**src/rtl/ddr_package.sv**
```systemverilog
// ddr_package: command, address and scheduler-state types shared by the
// DDR command scheduler and its testbench.
// The REF/RFC_WAIT states exist only when DDR_SCHED_REFRESH_EN is defined.
package ddr_package;

    typedef enum logic [2:0] {
        CMD_NOP = 3'd0,
        CMD_ACT = 3'd1,
        CMD_RD  = 3'd2,
        CMD_WR  = 3'd3,
        CMD_PRE = 3'd4,
        CMD_REF = 3'd5
    } ddr_cmd_t;

    typedef struct packed {
        logic [1:0]  bg;
        logic [1:0]  ba;
        logic [16:0] row;
        logic [9:0]  col;
    } ddr_addr_t;

    typedef enum logic [3:0] {
        ST_IDLE       = 4'd0,
        ST_ACT        = 4'd1,
        ST_RCD_WAIT   = 4'd2,
        ST_CAS        = 4'd3,
        ST_BURST_WAIT = 4'd4,
        ST_PRE        = 4'd5,
        ST_RP_WAIT    = 4'd6
`ifdef DDR_SCHED_REFRESH_EN
        ,
        ST_REF        = 4'd7,
        ST_RFC_WAIT   = 4'd8
`endif
    } sched_state_t;

    // Column command for a latched access direction (1 = write).
    function automatic ddr_cmd_t cas_cmd(input logic rw);
        return rw ? CMD_WR : CMD_RD;
    endfunction

endpackage

```
**src/rtl/ddr_rr_arbiter.sv**
```systemverilog
// ddr_rr_arbiter: rotating-priority arbiter. Searches the request vector
// from ptr_i upward with wrap-around and returns a one-hot winner.
module ddr_rr_arbiter #(
    parameter int NUM_REQ = 4,
    parameter int PTR_W   = $clog2(NUM_REQ)
) (
    input  logic [NUM_REQ-1:0] req_i,
    input  logic [PTR_W-1:0]   ptr_i,
    output logic [NUM_REQ-1:0] gnt_o,
    output logic               valid_o
);

    int               slot_s;
    logic [PTR_W-1:0] slot_idx_s;
    logic             hit_s;

    // First asserted request at or above the pointer wins; later hits are masked.
    always_comb begin
        gnt_o      = '0;
        valid_o    = 1'b0;
        slot_s     = 0;
        slot_idx_s = '0;
        hit_s      = 1'b0;
        for (int i = 0; i < NUM_REQ; i++) begin
            slot_s             = (int'(ptr_i) + i) % NUM_REQ;
            slot_idx_s         = slot_s[PTR_W-1:0];
            hit_s              = req_i[slot_idx_s] & ~valid_o;
            gnt_o[slot_idx_s]  = gnt_o[slot_idx_s] | hit_s;
            valid_o            = valid_o | hit_s;
        end
    end

endmodule

```
**src/rtl/ddr_cmd_sched.sv**
```systemverilog
// ddr_cmd_sched: single-access DDR command scheduler. Grants one requester
// round-robin, then issues ACT -> RD/WR -> PRE with fixed T_RCD/T_BURST/T_RP
// spacing before returning to IDLE.
// Define DDR_SCHED_REFRESH_EN to add periodic REF with T_REFI/T_RFC timing.
module ddr_cmd_sched
    import ddr_package::*;
#(
    parameter int NUM_REQ = 4,
    parameter int T_RCD   = 4,
    parameter int T_BURST = 4,
    parameter int T_RP    = 3,
    parameter int T_REFI  = 64,
    parameter int T_RFC   = 8
) (
    input  logic                      clock_i,
    input  logic                      reset_i,
    input  logic [NUM_REQ-1:0]        req_valid_i,
    input  logic [NUM_REQ-1:0]        req_rw_i,
    input  ddr_addr_t [NUM_REQ-1:0]   req_addr_i,
    input  logic                      dev_busy_i,
    output logic [NUM_REQ-1:0]        req_gnt_o,
    output logic                      cmd_valid_o,
    output ddr_cmd_t                  cmd_type_o,
    output ddr_addr_t                 cmd_addr_o,
    output logic                      sched_busy_o
);

    localparam int PTR_W   = $clog2(NUM_REQ);
    localparam int MAX_AB  = (T_RCD > T_BURST) ? T_RCD : T_BURST;
    localparam int MAX_ABC = (MAX_AB > T_RP) ? MAX_AB : T_RP;
    localparam int CNT_MAX = (MAX_ABC > T_RFC) ? MAX_ABC : T_RFC;
    localparam int CNT_W   = $clog2(CNT_MAX);

    // Wait states hold for (interval - 1) cycles, so the counter loads interval - 2.
    localparam logic [CNT_W-1:0] RCD_LOAD   = CNT_W'(T_RCD - 2);
    localparam logic [CNT_W-1:0] BURST_LOAD = CNT_W'(T_BURST - 2);
    localparam logic [CNT_W-1:0] RP_LOAD    = CNT_W'(T_RP - 2);

    sched_state_t     state_q, state_d;
    logic [CNT_W-1:0] cnt_q, cnt_d;
    logic [PTR_W-1:0] ptr_q, ptr_d;
    logic             rw_q, rw_d;
    ddr_addr_t        cmd_addr_q, cmd_addr_d;
    logic             cmd_valid_q, cmd_valid_d;
    ddr_cmd_t         cmd_type_q, cmd_type_d;
    logic             sched_busy_q, sched_busy_d;

    logic [NUM_REQ-1:0] arb_gnt_s;
    logic               arb_valid_s;
    logic [PTR_W-1:0]   win_idx_s;
    logic [PTR_W-1:0]   next_ptr_s;
    logic               grant_s;

    ddr_rr_arbiter #(
        .NUM_REQ (NUM_REQ),
        .PTR_W   (PTR_W)
    ) u_arb (
        .req_i   (req_valid_i),
        .ptr_i   (ptr_q),
        .gnt_o   (arb_gnt_s),
        .valid_o (arb_valid_s)
    );

    // Encode the one-hot winner and compute the pointer that follows it.
    always_comb begin
        win_idx_s = '0;
        for (int i = 0; i < NUM_REQ; i++) begin
            win_idx_s = win_idx_s | (arb_gnt_s[i] ? PTR_W'(i) : '0);
        end
        next_ptr_s = (win_idx_s == PTR_W'(NUM_REQ - 1)) ? '0 : win_idx_s + PTR_W'(1);
    end

`ifdef DDR_SCHED_REFRESH_EN
    localparam int                REFI_W    = $clog2(T_REFI);
    localparam logic [REFI_W-1:0] REFI_LAST = REFI_W'(T_REFI - 1);
    localparam logic [CNT_W-1:0]  RFC_LOAD  = CNT_W'(T_RFC - 2);

    logic [REFI_W-1:0] ref_cnt_q, ref_cnt_d;
    logic              ref_pending_q, ref_pending_d;
    logic              ref_expire_s;
    logic              ref_clr_s;

    // Free-running refresh interval timer; an expiry while pending is absorbed.
    always_comb begin
        ref_expire_s = (ref_cnt_q == REFI_LAST);
        if (ref_expire_s) begin
            ref_cnt_d = '0;
        end else begin
            ref_cnt_d = ref_cnt_q + REFI_W'(1);
        end
        ref_pending_d = ref_expire_s | (ref_pending_q & ~ref_clr_s);
    end

    // Refresh timer and pending-flag registers.
    always_ff @(posedge clock_i or posedge reset_i) begin
        if (reset_i) begin
            ref_cnt_q     <= '0;
            ref_pending_q <= 1'b0;
        end else begin
            ref_cnt_q     <= ref_cnt_d;
            ref_pending_q <= ref_pending_d;
        end
    end
`else
    // Refresh interval has no effect when refresh support is not built.
    logic unused_refresh_s;
    assign unused_refresh_s = ^T_REFI;
`endif

    // Next-state logic: arbitration in IDLE, fixed-length command sequence otherwise.
    always_comb begin
        state_d    = state_q;
        cnt_d      = cnt_q;
        ptr_d      = ptr_q;
        rw_d       = rw_q;
        cmd_addr_d = cmd_addr_q;
        grant_s    = 1'b0;
`ifdef DDR_SCHED_REFRESH_EN
        ref_clr_s  = 1'b0;
`endif
        case (state_q)
            ST_IDLE: begin
`ifdef DDR_SCHED_REFRESH_EN
                if (ref_pending_q) begin
                    ref_clr_s = 1'b1;
                    state_d   = ST_REF;
                end else
`endif
                if (arb_valid_s && !dev_busy_i) begin
                    grant_s    = 1'b1;
                    state_d    = ST_ACT;
                    ptr_d      = next_ptr_s;
                    rw_d       = req_rw_i[win_idx_s];
                    cmd_addr_d = req_addr_i[win_idx_s];
                end else begin
                    state_d = ST_IDLE;
                end
            end
            ST_ACT: begin
                state_d = ST_RCD_WAIT;
                cnt_d   = RCD_LOAD;
            end
            ST_RCD_WAIT: begin
                if (cnt_q == '0) begin
                    state_d = ST_CAS;
                end else begin
                    cnt_d = cnt_q - CNT_W'(1);
                end
            end
            ST_CAS: begin
                state_d = ST_BURST_WAIT;
                cnt_d   = BURST_LOAD;
            end
            ST_BURST_WAIT: begin
                if (cnt_q == '0) begin
                    state_d = ST_PRE;
                end else begin
                    cnt_d = cnt_q - CNT_W'(1);
                end
            end
            ST_PRE: begin
                state_d = ST_RP_WAIT;
                cnt_d   = RP_LOAD;
            end
            ST_RP_WAIT: begin
                if (cnt_q == '0) begin
                    state_d = ST_IDLE;
                end else begin
                    cnt_d = cnt_q - CNT_W'(1);
                end
            end
`ifdef DDR_SCHED_REFRESH_EN
            ST_REF: begin
                state_d = ST_RFC_WAIT;
                cnt_d   = RFC_LOAD;
            end
            ST_RFC_WAIT: begin
                if (cnt_q == '0) begin
                    state_d = ST_IDLE;
                end else begin
                    cnt_d = cnt_q - CNT_W'(1);
                end
            end
`endif
            default: begin
                state_d = ST_IDLE;
                cnt_d   = '0;
            end
        endcase
    end

    // Command decode from the upcoming state so command outputs can be registered.
    always_comb begin
        cmd_valid_d = 1'b0;
        cmd_type_d  = CMD_NOP;
        case (state_d)
            ST_ACT: begin
                cmd_valid_d = 1'b1;
                cmd_type_d  = CMD_ACT;
            end
            ST_CAS: begin
                cmd_valid_d = 1'b1;
                cmd_type_d  = cas_cmd(rw_d);
            end
            ST_PRE: begin
                cmd_valid_d = 1'b1;
                cmd_type_d  = CMD_PRE;
            end
`ifdef DDR_SCHED_REFRESH_EN
            ST_REF: begin
                cmd_valid_d = 1'b1;
                cmd_type_d  = CMD_REF;
            end
`endif
            default: begin
                cmd_valid_d = 1'b0;
                cmd_type_d  = CMD_NOP;
            end
        endcase
        sched_busy_d = (state_d != ST_IDLE);
    end

    // State, timing counter, arbitration pointer, latched access and output registers.
    always_ff @(posedge clock_i or posedge reset_i) begin
        if (reset_i) begin
            state_q      <= ST_IDLE;
            cnt_q        <= '0;
            ptr_q        <= '0;
            rw_q         <= 1'b0;
            cmd_addr_q   <= '0;
            cmd_valid_q  <= 1'b0;
            cmd_type_q   <= CMD_NOP;
            sched_busy_q <= 1'b0;
        end else begin
            state_q      <= state_d;
            cnt_q        <= cnt_d;
            ptr_q        <= ptr_d;
            rw_q         <= rw_d;
            cmd_addr_q   <= cmd_addr_d;
            cmd_valid_q  <= cmd_valid_d;
            cmd_type_q   <= cmd_type_d;
            sched_busy_q <= sched_busy_d;
        end
    end

    // The grant pulse must coincide with the IDLE cycle that accepts the request,
    // so it is driven from the arbiter directly and held low while in reset.
    assign req_gnt_o    = (grant_s && !reset_i) ? arb_gnt_s : '0;
    assign cmd_valid_o  = cmd_valid_q;
    assign cmd_type_o   = cmd_type_q;
    assign cmd_addr_o   = cmd_addr_q;
    assign sched_busy_o = sched_busy_q;

endmodule

```
**config.mk**
```make
export PLATFORM = asap7
export DESIGN_NAME = ddr_cmd_sched
export DESIGN_NICKNAME = d
export VERILOG_FILES = /design/src/rtl/ddr_package.sv /design/src/rtl/ddr_rr_arbiter.sv /design/src/rtl/ddr_cmd_sched.sv
export SDC_FILE = /design/constraint.sdc
export NUM_CORES = 1
export LEC_CHECK = 0
export BUFFER_PORTS_ARGS = -buffer_cell BUFx4_ASAP7_75t_R
export CAP_MARGIN = 20
export CORE_MARGIN = 0.75
export CORE_UTILIZATION = 45
export CORNER = TC
export CTS_CLUSTER_SIZE = 25
export DETAILED_ROUTE_END_ITERATION = 10
export GPL_ROUTABILITY_DRIVEN = 1
export PLACE_DENSITY = 0.82
export SLEW_MARGIN = 20
export SYNTH_ARGS = -nofsm -noshare
export SYNTH_HDL_FRONTEND = slang
export SYNTH_SLANG_ARGS = --single-unit
```
**constraint.sdc**
```tcl
# times in ps, capacitances in fF
create_clock -name clock_i -period 360 [get_ports clock_i]
set_input_delay 36 -clock clock_i [delete_from_list [all_inputs] [get_ports clock_i]]
set_output_delay 36 -clock clock_i [all_outputs]
set_load 0.5 [all_outputs]
```
==> results.py, run 1 <==
metrics = {
    "run_status": {
        "run_status": "complete, no violations",
    },
    "yosys": {
        "synth-xor-area-share_pct": 0,
        "syn-cell-area_um2": 46.7,
        "synth_comb_area_leader": "compound AO/OA/AOI/OAI gates",
        "synthesis.instances": 352,
        "synth_area_leaders": "DFFASRHQNx1 (36%), OA22x2 (10%), AO221x1 (10%), OA211x2 (8.7%), AND2x2 (6.7%)",
        "synth.yosys.seq_area_share_pct": 35.7,
        "syn-mean-instance-area_um2": 0.133,
        "synth_top_cell_by_area": "DFFASRHQNx1",
        "synthSimpleGateAreaFrac_pct": 18.0,
        "synth-compound-area-share_pct": 36.0,
        "yosysWarnings": 1,
        "synth_cell_types": 28,
        "synth_top_area_share_pct": 35.7,
        "synth-adder-area-share_pct": 0,
        "ys_seq_elements": 44,
    },
    "timing": {
        "fmax_mhz": 2890,
        "whs_ps": 18.1,
        "worst_slack_ps": 14.3,
        "slew_viol_final": 0,
        "hold_violations": 0,
        "slew_headroom_pct": 55.8,
        "setup-tns-final_ps": 0,
        "finalCriticalPeriod_ps": 346,
        "fin_crit_sh_pct": 96.0,
        "rsz0062_at_grt": "no",
        "fin_skew_ps": 5.45,
        "finalSetupViolations": 0,
        "worst_pin_slew_ps": 142,
    },
    "route": {
        "first_pass_iters": 4,
        "drcViolationCount": 0,
        "vias_per_cell": 7.03,
        "avgRoutedWirePerCell_um": 2.06,
        "drtIter0Drc": 138,
        "antenna_left": 0,
        "vias": 4443,
        "drt_wl_total_um": 1310,
    },
    "power_and_ir_drop": {
        "ir_worst_vdd_v": 0.00411,
        "p_leak_nw": 55.1,
        "powerDensity_nw_per_um2": 13100,
        "p_total_w": 0.000889,
    },
    "finish": {
        "multiInputGateArea_um2": 25.2,
        "drive_gt1_share_pct": 61.1,
        "ff_latch_area_um2": 16.7,
        "area_growth_pct": 45.5,
        "final_cell_mix": "BUFx4 (174), INVx1 (50), DFFASRHQNx1 (44), TIEHIx1 (44), AND2x2 (36)",
        "layout_commonest_cell": "BUFx4",
        "antenna_cells": 0,
        "nFillCells": 561,
        "finalNetCount": 692,
    },
    "flow_run": {
        "cap_violations": 0,
    },
    "floorplanning": {
        "die_area_um2": 137,
        "ioPinCount": 175,
        "core_area_um2": 101,
        "rows": 37,
        "die_y_um": 11.7,
        "die_x_um": 11.7,
        "start_util_pct": 46.0,
    },
    "global_route": {
        "grt_usage_pct": 11.6,
        "grt_pass1_wl_um": 2040,
        "grt_start_max_net_pins": 45,
        "overflow": 0,
        "grt_pass1_vias": 4386,
    },
    "setup_path": {
        "cp-end-kind": "output pin",
        "crit_fanout": 8,
        "critical_path_class": "reg2out",
        "cp.arrival_ps": 310,
        "startpoint_type": "register",
        "worstPathRequired_ps": 324,
    },
    "clock_tree": {
        "insertion_delay_ps": 55,
        "cts-htree-levels": 2,
        "cts_resized": 0,
        "cts_setup_buffers": 0,
        "clockBufferDepth": 2,
        "clock_sinks": 44,
        "cts_hold_buffers": 0,
        "cts_buffers": 5,
        "cts_root_buf": "BUFx2",
        "cts.reportedPaths.clkPinSlew_ps": 39,
        "cts_tree": "built",
    },
    "hold_path": {
        "hp-class": "in2reg",
    },
    "place": {
        "port_buffers": 174,
        "place_worst_setup_slack_ps": 38.7,
        "place_congestion": 0.564,
        "dpl.hpwl_um": 985,
    },
}
[cell families (layout without fill, tap and decap cells)]
group	count (synthesis)	in the layout
DFF	44	44
AOI/OAI and AO/OA	129	129
buffers and inverters	83	246
and+or+nand+nor	95	95
other	1	44
[routing by layer]
| layer | track usage, % | routed length (um) |
|---|---|---|
| M2 | 24.7 | 384 |
| M3 | 22.9 | 600 |
| M4 | 3.82 | 214 |
| M5 | 5.40 | 106 |
| M6 | 0 | 0 |
| M7 | 0 | 0 |
[cells in the mapped netlist]
library cell   n
INVx1         51
DFFASRHQNx1   44
AND2x2        36
OA211x2       35
OR2x2         34
OA22x2        33
AO221x1       32
BUFx2         21
AO21x1        10
BUFx3          8
OR3x1          8
AND3x1         6
OA21x2         5
OAI21x1        5
NAND2x1        4
AND4x1         3
AO22x1         2
AOI21x1        2
INVx2          2
OAI22x1        2
OR4x1          2
AND5x1         1
AO211x2        1
AO21x2         1
AOI211x1       1
BUFx6f         1
NOR2x1         1
TIEHIx1        1
[registers in the layout, indices dropped and copies added, names as in the netlist]
name          count
ptr_q             2
cmd_addr_o       31
cmd_type_o        3
sched_busy_o      1
rw_q              1
state_q           3
cnt_q             3
[final timing paths]
path	start	endpoint	slack [ps]	cells after the start
worst max register to register	ptr_q[1]	cmd_addr_o[6]	24	7
worst min-delay path	dev_busy_i	ptr_q[1]	18	3
worst min register to register	rw_q	cmd_type_o[0]	68	2
max in group asynchronous	reset_i	cmd_addr_o[5]	291	3
min in group asynchronous	reset_i	cnt_q[2]	27	3
worst max-delay path	ptr_q[1]	req_gnt_o[1]	14	6
[power breakdown]
part / total (W) / switching (W) / internal (W)
logic: 0.000535 / 0.000223 / 0.000312
clock network: 0.0000743 / 0.0000455 / 0.0000289
registers: 0.000280 / 0.0000359 / 0.000244
total: 0.000889 / 0.000304 / 0.000585
[stage by stage]
| step | area, um^2 | utilization [%] | instances |
|---|---|---|---|
| after floorplan | 48.6 | - | 395 |
| after global placement | 67.3 | 66.3 | 624 |
| after detailed placement | 67.3 | 66.3 | 624 |
| after CTS | 67.9 | 67.0 | 632 |
| after global routing | 67.9 | 67.0 | 632 |
| final | 67.9 | 67.0 | 632 |
[critical path, stage by stage, from the launching register on]
cell	delay, ps
DFFASRHQNx1	91
INVx2	27
AO21x1	28
AO21x1	38
OR3x1	36
INVx1	9
BUFx4	22
[area by class of cell]
class,count,area share [%]
tie cells,44,2.83
inverters,53,3.48
clock buffers,8,1.01
repair buffers,185,27.8
multi-input cells,224,37.1
flip-flops and latches,44,24.5
well taps,74,3.18
No activity file was read; power rests on OpenSTA's default activity.
==> run 2, diff against run 1 <==
--- a/config.mk
+++ b/config.mk
@@ -13,8 +13,10 @@
 export CTS_CLUSTER_SIZE = 25
 export DETAILED_ROUTE_END_ITERATION = 10
 export GPL_ROUTABILITY_DRIVEN = 1
-export PLACE_DENSITY = 0.82
+export PLACE_DENSITY = 0.83
 export SLEW_MARGIN = 20
 export SYNTH_ARGS = -nofsm -noshare
 export SYNTH_HDL_FRONTEND = slang
+export SYNTH_HIERARCHICAL = 1
+export SYNTH_MINIMUM_KEEP_SIZE = 0
 export SYNTH_SLANG_ARGS = --single-unit
==> run 2 against run 1 <==
Final cell count is the same. Setup slack better by 0.41 ps. Critical path depth rose by 3. Clock power is 1% lower. Count of clock-buffer cells in the layout fell by 1. Critical endpoint is now cmd_addr_o[17]. Sequential cell count is the same. Utilization fell by 0.32 points. Routed wire length fell by 3.8%.
==> results.py, run 2 <==
metrics = {
    "run_status": {
        "run_status": "complete, no violations",
    },
    "clock_tree": {
        "cts-htree-levels": 2,
        "cts_tree": "built",
        "clock_sinks": 44,
        "cts.reportedPaths.clkPinSlew_ps": 39,
        "insertion_delay_ps": 57,
        "cts_root_buf": "BUFx2",
        "cts_buffers": 5,
        "clockBufferDepth": 2,
    },
    "timing": {
        "fmax_mhz": 2900,
        "finalSetupViolations": 0,
        "setup-tns-final_ps": 0,
        "fin_crit_sh_pct": 95.9,
        "worst_pin_slew_ps": 105,
        "slew_headroom_pct": 67.1,
        "worst_slack_ps": 14.7,
        "fin_skew_ps": 7.49,
        "slew_viol_final": 0,
        "hold_violations": 0,
        "finalCriticalPeriod_ps": 345,
        "rsz0062_at_grt": "no",
    },
    "global_route": {
        "grt_pass1_vias": 4316,
        "overflow": 0,
        "grt_start_max_net_pins": 33,
        "grt_usage_pct": 11.3,
        "grt_pass1_wl_um": 1970,
    },
    "finish": {
        "nFillCells": 564,
        "final_cell_mix": "BUFx4 (174), AO21x1 (73), INVx1 (44), DFFASRHQNx1 (44), TIEHIx1 (44)",
        "layout_commonest_cell": "BUFx4",
        "finalNetCount": 693,
        "largest_reg_flops": 31,
        "drive_gt1_share_pct": 57.3,
        "area_growth_pct": 45.1,
        "antenna_cells": 0,
    },
    "power_and_ir_drop": {
        "intPower_w": 0.000680,
        "powerDensity_nw_per_um2": 15300,
        "clockPowerShare_pct": 7.1,
        "ir_worst_vdd_v": 0.00524,
        "swShare_pct": 33.8,
        "comb_power_share_pct": 65.7,
        "p_leak_nw": 55.0,
        "p_seq_share_pct": 27.2,
        "p_total_w": 0.00103,
        "p_sw_w": 0.000346,
    },
    "floorplanning": {
        "die_x_um": 11.7,
        "ioPinCount": 175,
        "rows": 37,
        "die_area_um2": 136,
        "start_util_pct": 46.0,
        "die_y_um": 11.7,
        "core_area_um2": 101,
    },
    "setup_path": {
        "crit_fanout": 18,
        "cp_top_family": "compound AO/OA/AOI/OAI gates",
        "startpoint_type": "register",
        "cp-end-kind": "register",
        "cp_slowest_cell": "DFFASRHQNx1",
        "worstPathRequired_ps": 414,
        "crit_path_frequent_cell": "BUFx6f",
        "critPathMaxStageDelay_ps": 74,
        "cp_cell_sequence": "INVx2 > BUFx6f > OAI21x1 > OA211x2 > BUFx3 > AO21x1 > BUFx6f > AO222x2 > OA21x2",
        "cp.arrival_ps": 399,
        "crit_buf_inv": 4,
        "critical_path_class": "reg2reg",
        "reg2regPathDepth": 9,
        "timing.rr.end": "cmd_addr_o[17]",
        "r2r_slack_ps": 15,
        "r2r_start": "ptr_q[1]",
    },
    "yosys": {
        "yosysWarnings": 33,
        "synthArstFlopShare_pct": 100,
        "syn-mean-instance-area_um2": 0.134,
        "syn-cell-area_um2": 46.4,
        "synth.yosys.seq_area_share_pct": 36.0,
        "synth_top_area_share_pct": 36.0,
        "ys_seq_elements": 44,
        "yosysMostFrequentCell": "AO21x1",
        "synth_top_cell_by_area": "DFFASRHQNx1",
        "synthesis.instances": 346,
        "synth_area_leaders": "DFFASRHQNx1 (36%), AO21x1 (14%), AO222x2 (12%), OA21x2 (7.0%), AND2x2 (6.2%)",
        "synth_common_cells": "AO21x1 (73), INVx1 (46), DFFASRHQNx1 (44), AND2x2 (33)",
        "synthFlopType": "DFFASRHQNx1",
        "synth_cell_types": 32,
    },
    "route": {
        "drtIter0Drc": 147,
        "avgRoutedWirePerCell_um": 1.99,
        "vias": 4263,
        "first_pass_iters": 3,
        "antenna_left": 0,
        "drt_wl_total_um": 1260,
        "drcViolationCount": 0,
        "vias_per_cell": 6.75,
    },
    "place": {
        "place_worst_setup_slack_ps": 8.47,
        "port_buffers": 174,
        "place_congestion": 0.562,
        "dpl.hpwl_um": 1000,
    },
    "hold_path": {
        "hp-class": "in2async",
    },
    "flow_run": {
        "cap_violations": 0,
    },
}
-- run 2: per-stage QoR --
step                      instance area [um^2]  cells  util, %  hold WS [ps]
after global routing                      67.3    632     66.7          1.27
after detailed placement                  66.1    620     65.5          57.1
final                                     67.3    632     66.7         0.805
after floorplan                           48.2    389        -          54.8
after global placement                    66.1    620     65.5          56.6
after CTS                                 66.8    627     66.2         0.653
-- run 2: logic make-up (layout without fill, tap and decap cells) --
family,after synthesis,count (layout),share of synthesized area [%]
xor gates and xnor gates,1,1,0.346
buffers and inverters,80,249,12.3
DFF,44,44,36.0
AOI/OAI and AO/OA,159,159,38.7
other,1,44,0.0943
and+or+nand+nor,61,61,12.6
-- run 2: power groups by stage --
stage	registers [W]	clock network, W	logic (W)
2_1_floorplan	0.000277	0	0.000510
3_3_place_gp	0.000283	0	0.000655
3_5_place_dp	0.000284	0	0.000666
4_1_cts	0.000279	0.0000742	0.000667
5_1_grt	0.000282	0.0000779	0.000706
6_report	0.000279	0.0000733	0.000674
-- run 2: area by class of cell --
| cell class | instances | area (um^2) | share of cell area [%] |
|---|---|---|---|
| tie | 44 | 1.92 | 2.86 |
| sequential | 44 | 16.7 | 24.8 |
| multi-input combinational | 221 | 23.9 | 35.6 |
| tap | 74 | 2.16 | 3.21 |
| clock buffer | 7 | 0.642 | 0.954 |
| timing repair buffer | 193 | 19.6 | 29.1 |
| inverter | 49 | 2.32 | 3.45 |
-- run 2: timing repair --
action                                  CTS  global route
setup buffers                             0             5
gates resized for setup                   1             0
gates cloned                              0             0
hold buffers                              0             0
endpoints found under the setup margin    2             7
pin swaps                                 1             1
-- run 2: how the worst max path moves through the flow --
stage                          end  depth (start not counted)      from
floorplan           cmd_addr_o[20]                         10  ptr_q[1]
CTS                   req_gnt_o[1]                          5  ptr_q[0]
global route          req_gnt_o[2]                          7  ptr_q[0]
finish              cmd_addr_o[17]                          9  ptr_q[1]
global placement    cmd_addr_o[10]                          9  ptr_q[1]
detailed placement  cmd_addr_o[17]                          9  ptr_q[1]
-- run 2: per-layer routing --
layer	wire (um)	share of wire (%)	GRT usage (%)
M7	0	0	0
M6	0	0	0
M5	126	10	5.86
M4	151	12	2.93
M3	594	47	23.0
M2	385	31	23.7
==> run 3, diff against run 2 <==
--- a/config.mk
+++ b/config.mk
@@ -7,13 +7,15 @@
 export LEC_CHECK = 0
 export BUFFER_PORTS_ARGS = -buffer_cell BUFx4_ASAP7_75t_R
 export CAP_MARGIN = 20
+export CELL_PAD_IN_SITES_DETAIL_PLACEMENT = 1
+export CELL_PAD_IN_SITES_GLOBAL_PLACEMENT = 1
 export CORE_MARGIN = 0.75
-export CORE_UTILIZATION = 45
+export CORE_UTILIZATION = 36
 export CORNER = TC
 export CTS_CLUSTER_SIZE = 25
 export DETAILED_ROUTE_END_ITERATION = 10
 export GPL_ROUTABILITY_DRIVEN = 1
-export PLACE_DENSITY = 0.83
+export PLACE_DENSITY = 0.87
 export SLEW_MARGIN = 20
 export SYNTH_ARGS = -nofsm -noshare
 export SYNTH_HDL_FRONTEND = slang
==> run 3 against run 2 <==
Combinational power about the same. Register-to-register slack about the same. First-iteration DRC count decreased by 39%. Critical path depth decreased by 2. Largest cell class unchanged. Die area increased by 22%. Clock power increased by 20%. Fmax decreased by 0.72%. Critical path type is now reg2out.
==> results.py, run 3 (synthesized netlist as in run 2, its figures left out) <==
metrics = {
    "timing": {
        "slew_viol_final": 0,
        "worst_pin_slew_ps": 123,
        "setup-tns-final_ps": 0,
        "slew_headroom_pct": 61.5,
        "rsz0062_at_grt": "no",
        "finalSetupViolations": 0,
        "fin_crit_sh_pct": 96.6,
        "fin_skew_ps": 4.27,
        "finalCriticalPeriod_ps": 348,
        "fmax_mhz": 2880,
        "hold_violations": 0,
    },
    "setup_path": {
        "crit_fanout": 7,
        "reg2regPathDepth": 9,
        "worstPathRequired_ps": 324,
        "critPathMaxStageDelay_ps": 71,
        "cp-end-kind": "output pin",
        "startpoint_type": "register",
        "r2r_start": "ptr_q[1]",
        "crit_buf_inv": 4,
        "cp.arrival_ps": 312,
        "r2r_slack_ps": 16,
        "timing.rr.end": "cmd_addr_o[6]",
        "cp_slowest_cell": "DFFASRHQNx1",
        "critical_path_class": "reg2out",
        "cp_cell_sequence": "INVx2 > BUFx3 > INVx8 > OAI22x1 > OA211x2 > AND3x1 > BUFx4",
        "cp_top_family": "buffers and inverters",
    },
    "hold_path": {
        "hp-class": "in2async",
    },
    "power_and_ir_drop": {
        "powerDensity_nw_per_um2": 15400,
        "p_total_w": 0.00104,
        "ir_worst_vdd_v": 0.00407,
        "p_leak_nw": 54.8,
    },
    "finish": {
        "final_cell_mix": "BUFx4 (179), AO21x1 (73), INVx1 (44), DFFASRHQNx1 (44), TIEHIx1 (44)",
        "layout_commonest_cell": "BUFx4",
        "nFillCells": 934,
        "drive_gt1_share_pct": 57.3,
        "finalNetCount": 690,
        "largest_reg_flops": 31,
        "area_growth_pct": 45.3,
        "antenna_cells": 0,
        "instances_no_fill": 637,
    },
    "route": {
        "vias_per_cell": 6.81,
        "wl_m4_um": 149,
        "wl_m2_um": 487,
        "drt_wl_total_um": 1410,
        "first_pass_iters": 4,
        "wl_m3_um": 678,
        "antenna_left": 0,
        "drcViolationCount": 0,
        "drtIter0Drc": 89,
        "avgRoutedWirePerCell_um": 2.22,
        "vias": 4335,
        "dr.max_layer_used": "M5",
    },
    "floorplanning": {
        "ioPinCount": 175,
        "die_area_um2": 165,
        "core_area_um2": 126,
        "die_y_um": 12.8,
        "start_util_pct": 36.9,
        "rows": 41,
        "die_x_um": 12.8,
    },
    "global_route": {
        "grt_start_max_net_pins": 41,
        "grt_pass1_wl_um": 2170,
        "grt_usage_pct": 10.4,
        "overflow": 0,
        "grt_pass1_vias": 4515,
    },
    "clock_tree": {
        "cts.reportedPaths.clkPinSlew_ps": 25,
        "cts_buffers": 5,
        "cts-htree-levels": 2,
        "cts_root_buf": "BUFx4",
        "clock_sinks": 44,
        "insertion_delay_ps": 58,
        "cts_tree": "built",
        "clockBufferDepth": 2,
    },
    "place": {
        "placedCellCount": 627,
        "dpl.hpwl_um": 1100,
        "place_congestion": 0.578,
        "port_buffers": 174,
    },
    "flow_run": {
        "cap_violations": 0,
    },
    "run_status": {
        "run_status": "complete, no violations",
    },
}
-- run 3: cell types whose count changed in the layout (fill, tap and decap cells not counted), sizes merged --
cell	previous run	this run
BUF	200	197
-- run 3: where the power goes --
| part | leakage (nW) | switching [W] | internal [W] |
|---|---|---|---|
| combinational | 45.9 | 0.000279 | 0.000397 |
| sequential | 7.91 | 0.0000277 | 0.000249 |
| clock | 1.07 | 0.0000445 | 0.0000437 |
-- run 3: per-layer routing --
| layer | vias up | track usage [%] |
|---|---|---|
| M3 | 319 | 21.8 |
| M4 | 96 | 3.50 |
| M2 | 2307 | 21.1 |
| M5 | 0 | 4.36 |
| M1 | 1613 | - |
| M6 | 0 | 0 |
| M7 | - | 0 |
-- run 3: cell type report --
type | instances | area, um^2 | share of cell area [%]
Inverter | 49 | 2.32 | 3.44
Sequential cell | 44 | 16.7 | 24.8
Tap cell | 82 | 2.39 | 3.55
Tie cell | 44 | 1.92 | 2.86
Multi-Input combinational cell | 221 | 24.0 | 35.5
Clock buffer | 7 | 0.860 | 1.28
Timing Repair Buffer | 190 | 19.3 | 28.6
-- run 3: worst register-to-register path, stage delays in order (launching register included) --
cell and delay, ps:
DFFASRHQNx1 69, INVx2 23, BUFx3 31, INVx8 13, OAI21x1 10, OA211x2 52
AO21x1 32, BUFx3 32, AO222x2 54, OA21x2 25
-- run 3: metrics by stage --
step                      hold WS (ps)  cell area (um^2)  setup slack, ps  util, %
final                             2.39              67.4             12.2     53.7
after global routing              1.95              67.4             3.03     53.7
after CTS                         3.79              67.4             3.24     53.7
after detailed placement          50.9              66.2             13.2     52.7
after global placement            50.9              66.2             19.9     52.7
after floorplan                   54.8              48.2             49.5        -
-- run 3: worst max-delay path by stage --
stage | slack, ps | from | depth (start not counted) | to
after global placement | 20 | ptr_q[1] | 9 | cmd_addr_o[6]
after floorplan | 50 | ptr_q[1] | 10 | cmd_addr_o[20]
after global routing | 3 | ptr_q[1] | 7 | req_gnt_o[2]
final | 12 | ptr_q[1] | 7 | req_gnt_o[2]
after detailed placement | 13 | ptr_q[1] | 9 | cmd_addr_o[4]
after CTS | 3 | ptr_q[1] | 7 | req_gnt_o[2]
-- run 3: what timing repair did --
item	4_1_cts	5_1_grt
endpoints found under the hold margin	4	0
setup buffers	2	0
setup endpoints to repair	1	7
gates resized for setup	0	2
hold buffers	1	0
pin swaps	1	0
